### src/rtl/util_cpack2_timestamp.sv
// Inserts one 64-bit timestamp block ahead of every timestamp_every data blocks on the ADC DMA path.
// Optional drop counter enabled by defining UTIL_CPACK2_TIMESTAMP_DROP_COUNT_EN.
module util_cpack2_timestamp #(
  parameter int NUM_OF_CHANNELS     = 4,
  parameter int SAMPLES_PER_CHANNEL = 1,
  parameter int SAMPLE_DATA_WIDTH   = 16,
  parameter int FIFO_DEPTH_LOG2     = 3
) (
  input  logic                                                          adc_clk,
  input  logic                                                          reset,
  input  logic [63:0]                                                   timestamp,
  input  logic [31:0]                                                   timestamp_every,
  input  logic                                                          s_axis_valid,
  input  logic [NUM_OF_CHANNELS*SAMPLES_PER_CHANNEL*SAMPLE_DATA_WIDTH-1:0] s_axis_data,
  input  logic                                                          s_axis_xfer_req,
  output logic                                                          m_axis_valid,
  output logic [NUM_OF_CHANNELS*SAMPLES_PER_CHANNEL*SAMPLE_DATA_WIDTH-1:0] m_axis_data,
  output logic                                                          m_axis_overflow,
  output logic [31:0]                                                   drop_count
);

  localparam int DW    = NUM_OF_CHANNELS * SAMPLES_PER_CHANNEL * SAMPLE_DATA_WIDTH;
  localparam int DEPTH = 1 << FIFO_DEPTH_LOG2;
  localparam int EW    = 1 + 64 + DW;
  localparam logic [FIFO_DEPTH_LOG2:0] DEPTH_CNT = (FIFO_DEPTH_LOG2 + 1)'(DEPTH);

  logic [EW-1:0]              fifo_mem [DEPTH];
  logic [FIFO_DEPTH_LOG2-1:0] wr_ptr_q, wr_ptr_d, rd_ptr_q, rd_ptr_d;
  logic [FIFO_DEPTH_LOG2:0]   count_q, count_d;
  logic                       xfer_q;
  logic [31:0]                every_q, every_d, blk_cnt_q, blk_cnt_d;
  logic                       force_ts_q, force_ts_d, ts_sent_q, ts_sent_d;
  logic                       m_valid_q, m_valid_d, overflow_q, overflow_d;
  logic [DW-1:0]              m_data_q, m_data_d;

  logic          rise, full, push, pop, flag;
  logic [31:0]   every_eff, blk_next;
  logic [EW-1:0] head;

  always_comb begin
    rise      = s_axis_xfer_req & ~xfer_q;
    // A block arriving on the activation cycle already uses the new period.
    every_eff = rise ? timestamp_every : every_q;
    full      = (count_q == DEPTH_CNT);
    head      = fifo_mem[rd_ptr_q];
    blk_next  = ((every_eff == 32'd0) || (blk_cnt_q == every_eff - 32'd1)) ? 32'd0 : blk_cnt_q + 32'd1;

    every_d    = every_eff;
    blk_cnt_d  = blk_cnt_q;
    force_ts_d = force_ts_q;
    ts_sent_d  = ts_sent_q;
    m_valid_d  = 1'b0;
    m_data_d   = m_data_q;
    overflow_d = 1'b0;
    push       = 1'b0;
    pop        = 1'b0;
    flag       = 1'b0;

    if (!s_axis_xfer_req) begin
      blk_cnt_d  = 32'd0;
      force_ts_d = 1'b0;
      ts_sent_d  = 1'b0;
    end else begin
      if (count_q != '0) begin
        m_valid_d = 1'b1;
        if (head[EW-1] && !ts_sent_q) begin
          m_data_d       = '0;
          m_data_d[63:0] = head[DW +: 64];
          ts_sent_d      = 1'b1;
        end else begin
          m_data_d  = head[DW-1:0];
          pop       = 1'b1;
          ts_sent_d = 1'b0;
        end
      end
      // Full is judged on pre-pop occupancy, so a concurrent pop does not save the block.
      if (s_axis_valid) begin
        if (full) begin
          overflow_d = 1'b1;
          force_ts_d = 1'b1;
          blk_cnt_d  = blk_next;
        end else begin
          push = 1'b1;
          flag = (every_eff != 32'd0) && ((blk_cnt_q == 32'd0) || force_ts_q);
          if (force_ts_q) begin
            blk_cnt_d  = (every_eff <= 32'd1) ? 32'd0 : 32'd1;
            force_ts_d = 1'b0;
          end else begin
            blk_cnt_d = blk_next;
          end
        end
      end
    end

    if (!s_axis_xfer_req) begin
      wr_ptr_d = '0;
      rd_ptr_d = '0;
      count_d  = '0;
    end else begin
      wr_ptr_d = wr_ptr_q + FIFO_DEPTH_LOG2'(push);
      rd_ptr_d = rd_ptr_q + FIFO_DEPTH_LOG2'(pop);
      count_d  = count_q + (FIFO_DEPTH_LOG2 + 1)'(push) - (FIFO_DEPTH_LOG2 + 1)'(pop);
    end
  end

  always_ff @(posedge adc_clk) begin
    if (push && !reset) begin
      fifo_mem[wr_ptr_q] <= {flag, timestamp, s_axis_data};
    end
  end

  always_ff @(posedge adc_clk) begin
    if (reset) begin
      wr_ptr_q   <= '0;
      rd_ptr_q   <= '0;
      count_q    <= '0;
      xfer_q     <= 1'b0;
      every_q    <= 32'd0;
      blk_cnt_q  <= 32'd0;
      force_ts_q <= 1'b0;
      ts_sent_q  <= 1'b0;
      m_valid_q  <= 1'b0;
      m_data_q   <= '0;
      overflow_q <= 1'b0;
    end else begin
      wr_ptr_q   <= wr_ptr_d;
      rd_ptr_q   <= rd_ptr_d;
      count_q    <= count_d;
      xfer_q     <= s_axis_xfer_req;
      every_q    <= every_d;
      blk_cnt_q  <= blk_cnt_d;
      force_ts_q <= force_ts_d;
      ts_sent_q  <= ts_sent_d;
      m_valid_q  <= m_valid_d;
      m_data_q   <= m_data_d;
      overflow_q <= overflow_d;
    end
  end

  assign m_axis_valid    = m_valid_q;
  assign m_axis_data     = m_data_q;
  assign m_axis_overflow = overflow_q;

`ifdef UTIL_CPACK2_TIMESTAMP_DROP_COUNT_EN
  logic [31:0] drop_count_q, drop_count_d;

  always_comb begin
    drop_count_d = drop_count_q;
    if (rise) begin
      drop_count_d = 32'd0;
    end else if (overflow_d && (drop_count_q != 32'hFFFF_FFFF)) begin
      drop_count_d = drop_count_q + 32'd1;
    end
  end

  always_ff @(posedge adc_clk) begin
    if (reset) begin
      drop_count_q <= 32'd0;
    end else begin
      drop_count_q <= drop_count_d;
    end
  end

  assign drop_count = drop_count_q;
`else
  assign drop_count = 32'd0;
`endif

endmodule

### config.mk
export PLATFORM = asap7
export DESIGN_NAME = util_cpack2_timestamp
export DESIGN_NICKNAME = d
export VERILOG_FILES = /design/src/rtl/util_cpack2_timestamp.sv
export SDC_FILE = /design/constraint.sdc
export NUM_CORES = 2
export LEC_CHECK = 0
export BUFFER_PORTS_ARGS = -buffer_cell BUFx2_ASAP7_75t_R
export CAP_MARGIN = 20
export CORE_MARGIN = 3
export CORE_UTILIZATION = 30
export CORNER = TC
export DETAILED_ROUTE_END_ITERATION = 8
export GPL_ROUTABILITY_DRIVEN = 1
export GPL_TIMING_DRIVEN = 0
export PLACE_DENSITY = 0.44
export SETUP_SLACK_MARGIN = 10.0
export SYNTH_ARGS = -nofsm -noshare
export SYNTH_HDL_FRONTEND = slang
export SYNTH_SLANG_ARGS = --single-unit
### constraint.sdc
# times in ps, capacitances in fF
create_clock -name adc_clk -period 950 [get_ports adc_clk]
set_input_delay 142.5 -clock adc_clk [delete_from_list [all_inputs] [get_ports adc_clk]]
set_output_delay 142.5 -clock adc_clk [all_outputs]
set_load 0.5 [all_outputs]
* Yosys cells after proc, flatten, opt, wreduce, memory -nomap -nowiden *
Memory sizes are Yosys's and may differ from the RTL's. A register that Yosys moved wholly into a read port is not among the register bits.
Index checks and enable logic that the tools add are counted.

word-level totals
  register bits = 143
  RAM bits = 1032
  output and inout bits = 98
  word-level logic and storage cells = 60
  memories kept = 1

operators by class
  $add $sub $neg = 6
  $lt $le $gt $ge = 1
  equal/unequal tests = 2
  muxes and demuxes = 21
  bitwise logic cells = 4
  reduce and logical (&&, ||, !) cells = 14

memory list
  memory    depth  bits a word  rd ports  clocked after Yosys merged registers in  wr ports  line  source
  fifo_mem  8      129          1         1                                        1         27    logic [EW-1:0] fifo_mem [DEPTH];

operator list
  operator                                                                number
  32-bit two-way mux                                                      4
  32-bit logical NOT                                                      2
  64-bit two-way mux                                                      1
  32-bit by 1-bit adder with 32-bit output, second input constant         1
  32-bit == test                                                          1
  32-bit by 1-bit <= comparator with 1-bit output, second input constant  1
  32-bit nonzero test                                                     1
  32-bit by 1-bit subtractor with 32-bit output, second input constant    1
  1-bit two-way mux                                                       15
  3-bit by 1-bit adder with 3-bit output                                  2
  4-bit by 1-bit adder with 4-bit output                                  1
  4-bit == test, second input constant                                    1
  4-bit nonzero test                                                      1
  4-bit by 1-bit subtractor with 4-bit output                             1
  1-bit logical AND                                                       3
  3-bit two-way mux                                                       1
  1-bit NOT                                                               3
  3-bit OR reduction                                                      1
  1-bit logical NOT                                                       2
  1-bit logical OR                                                        2
  2-bit AND reduction                                                     1
  2-bit OR reduction                                                      1
  1-bit bitwise AND                                                       1

* Longest topological paths before layout *
  depth after elaboration = 9
  depth in mapped cells = 15
  mapped depth without buffers = 11

* Worst setup path before layout *
OpenSTA, ideal clock, no wires.

  kind = input to register
  from = in s_axis_xfer_req
  to = reg blk_cnt_q[19]
  library setup time = 5.5 ps
  arrival = 576.1 ps
  path slack = 368.4 ps
  stages on the path = 14
  cells stage by stage = BUFx3 NAND2x2 BUFx6f NAND3x1 AO222x2 BUFx2 OR4x1 XNOR2x2 OR4x1 OR4x1 OR5x1 AO21x2 BUFx3 AND4x1

between the ends
  longest elaborated chain between the ends = 8
  elaborated cells on any way between the ends = 11

RTL lines
  what                                           line  source
  from (decl)                                    15    input logic s_axis_xfer_req,
  1-bit bitwise AND                              41    rise = s_axis_xfer_req & ~xfer_q;
  32-bit two-way mux                             43    every_eff = rise ? timestamp_every : every_q;
  32-bit by 1-bit subtractor with 32-bit output  46    blk_next = ((every_eff == 32'd0) || (blk_cnt_q == every_eff - 32'd1)) ? 32'd0 : blk_cnt_q + 32'd1;
  32-bit == test                                 46
  1-bit logical OR                               46
  32-bit two-way mux                             46
  32-bit two-way mux                             85    if (force_ts_q) begin
  32-bit two-way mux                             78    if (full) begin
  to (signal assigned)                           131   blk_cnt_q <= blk_cnt_d;
  to (decl)                                      31    logic [31:0] every_q, every_d, blk_cnt_q, blk_cnt_d;

Several ways; a longest one is shown, not always the timed one.
A chain may end at the register's enable or synchronous reset.

* Worst setup path in the final report *
  from = in s_axis_xfer_req
  to = mem fifo_mem[5][53] in the netlist's numbering

between the ends
  longest elaborated chain between the ends = 4

RTL lines
  what                                     line  source
  1-bit two-way mux                        59    if (!s_axis_xfer_req) begin
  1-bit logical AND                        107   if (push && !reset) begin
  1-bit two-way mux                        107
  1-bit two-way mux (implied by the code)  108   fifo_mem[wr_ptr_q] <= {flag, timestamp, s_axis_data};
  to (decl)                                27

No other way between the ends.

==> results.toml <==
[timing]
tns_ps = 0
finalMaxSlewViolations = 0
worst_pin_slew_ps = 151.1
setup_viol = 0
rsz0062_at_grt = "no"
post-route-min-period_ps = 585.3
fin_crit_sh = 0.6161
fin_ws_ps = 364.7
hold_viol_final = 0
slew_headroom = 0.5277
hold_slack_ps = 65.44
max_freq_mhz = 1709
clock-skew-final_ps = 11.44

[final_layout]
utilization = 0.3309
final_cell_area_sq_um = 876.4
drive_above_1_share = 0.2490
diodes = 0
syn_to_final_growth_pct = 9.410
finalNonFillerCells = 7358
fin_nets = 6895

[power_and_ir_drop]
power_frac_seq = 0.455
total_power_mw = 3.832
leakagePower_nw = 849.5
combPwrFrac = 0.155
powerDensity_nw_per_um2 = 4372
peakVddDrop_mv = 2.063
sw_frac_of_total = 0.2426
p_int_mw = 2.902
power.net_switching_uw = 929.5
pwr-share-clk = 0.390

[setup_path]
crit_buf_inv = 7
cp-start-kind = "input pin"
crit_path_start = "s_axis_xfer_req"
path_max_fanout = 10
cp_data_required_time_ps = 1036
crit_family = "buffers and inverters"
critPathKind = "input pin to flop"
critPathSlowestCell = "BUFx2"
crit_arrival_ps = 671
crit_path_end_kind = "flop"
worst_path_most_repeated_cell = "BUFx2"
rr_startpoint = "xfer_q"
slowest_delay_ps = 65
cp_cell_sequence = "BUFx3 > BUFx2 > BUFx2 > INVx1 > OR3x1 > OR2x2 > NOR2x1 > AND3x1 > BUFx2 > BUFx2 > BUFx2 > NOR2x1 > AO21x1"

[route]
routed_wl_mm = 26.94
drtAntennaViolNets = 0
routed_via_density = 7.975
drc = 0
routedWlPerCell_microns = 3.662
firstDrtPassIters = 4
first_iter_violations = 1215
dr_total_vias = 58680

[cts]
cts_buffers = 73
clock-sinks = 1175
htreeDepth = 3
cts_hold_buf = 0
cts_resized = 0
cts_tree = "built"
ctsRootBufferMaster = "BUFx16f"
clk_latency_ps = 101
cts_setup_buffers = 0
clockBufferDepth = 3
clk_pin_slew_ps = 15

[logic_synthesis]
synthTopCellsByCount = "1207 x AO21x1, 1175 x DFFHQNx1, 1074 x NOR2x1, 524 x BUFx2, 521 x OA211x2"
ys_seq_area_frac = 0.4277
synth_ff_type = "DFFHQNx1"
synth.distinct_cells = 38
syn_area_sq_um = 801.0
yosysMostFrequentCell = "AO21x1"
yosys_warnings = 1
synthArstFlopShare = 0
ys_seq_elements = 1175
synth_area_per_cell_sq_um = 0.1252
synthTopCellsByArea = "DFFHQNx1 43%, AO21x1 13%, NOR2x1 12%, OA211x2 7.6%, NAND2x1 5.2%"
postSynthCellCount = 6397
synth_top_area_cell = "DFFHQNx1"
synth_top_area_frac = 0.4277

[hold_path]
worstHoldStart = "m_axis_data[4]"
hp-class = "flop to flop"

[place]
portBuffers = 227
dp_slack_ps = 275.5
globalplace.congestion = 0.5816
place_hpwl_mm = 19.62
dp_cells = 7227
placed_area_sq_um = 835.6

[floorplan]
die_w_microns = 57.67
core_sq_um = 2648
initial_utilization = 0.3025
io_pins = 262
die_height_microns = 57.67
die-area_sq_um = 3326
num_rows = 190

[grt]
grt_pass1_wl_mm = 36.42
grt_use_total = 0.09274
first_global_vias = 50230
grt_max_degree = 22
grt_overflow = 0

[flow_run]
drv_cap = 0

[outcome]
outcome = "finished, final reports clean"
==> worst paths after layout <==
path                     end  slack, ps  depth (start not counted)
min           m_axis_data[4]         65                          2
min reg2reg   m_axis_data[4]         65                          2
max          fifo_mem[5][53]        365                         13
max reg2reg    blk_cnt_q[30]        367                         13
==> worst register-to-register path: cells and delay by family (launching register included) <==
family / cells / stage delay [ps]
XOR/XNOR: 1 / 36
flip-flops: 1 / 67
AO/OA/AOI/OAI: 3 / 102
buffers and inverters: 4 / 170
AND/OR/NAND/NOR: 5 / 195
==> layout make-up <==
class                           count  area [sq um]
Fill cell                       12700          1772
Multi-Input combinational cell   4202         398.1
Sequential cell                  1175         342.6
Clock buffer                      121         39.89
Buffer                            531         38.93
Inverter                          488         21.35
Tap cell                          572         16.68
Timing Repair Buffer              227         16.55
Tie cell                           32         1.400
Clock inverter                     10        0.9040
==> cells in the final DEF, fill, tap and decap left out, types with 21 or more instances in the layout <==
master	Yosys	routed
AO21x1	1207	1207
DFFHQNx1	1175	1175
NOR2x1	1074	1074
BUFx2	524	763
OA211x2	521	521
INVx1	488	488
NAND2x1	478	478
OR3x1	252	252
OAI21x1	150	150
OR2x2	137	137
AND3x1	115	115
BUFx24	0	73
XNOR2x2	51	51
AND2x2	41	41
TIELOx1	1	32
AND4x1	25	25
AOI21x1	23	23
XOR2x2	23	23
OA21x2	21	21
OR4x1	21	21
==> state kept, by name, indices dropped and copies added (netlist names), 3 cells and up <==
| register | cells |
|---|---|
| blk_cnt_q | 32 |
| count_q | 4 |
| every_q | 32 |
| fifo_mem | 1032 |
| m_axis_data | 64 |
| rd_ptr_q | 3 |
| wr_ptr_q | 3 |
==> cell families (layout without fill, tap and decap cells) <==
| group | after synthesis | count (layout) | share of synthesized area |
|---|---|---|---|
| buffers and inverters | 1019 | 1377 | 0.07525 |
| AOI/OAI and AO/OA | 1941 | 1941 | 0.2395 |
| and+or+nand+nor | 2186 | 2186 | 0.2424 |
| DFF | 1175 | 1175 | 0.4277 |
| adders and majority gates | 1 | 1 | 0.0002548 |
| xor gates and xnor gates | 74 | 74 | 0.01482 |
| other | 1 | 32 | 0.00005461 |
==> layer usage <==
layer	up-vias	track usage	wire (microns)
M1	21880	-	-
M2	33680	0.2228	11570
M3	2781	0.1830	12530
M4	330	0.02234	1856
M5	8	0.02226	984
M6	0	0	0
M7	-	0	0
==> power groups by stage <==
stage	combinational, mW	sequential [mW]	clock (mW)
global placement	0.594	1.79	0
floorplan	0.462	1.78	0
global route	0.626	1.75	1.55
finish	0.594	1.74	1.49
CTS	0.598	1.75	1.51
detailed placement	0.595	1.79	0
Note: power is estimated with default switching activity, not from simulation.
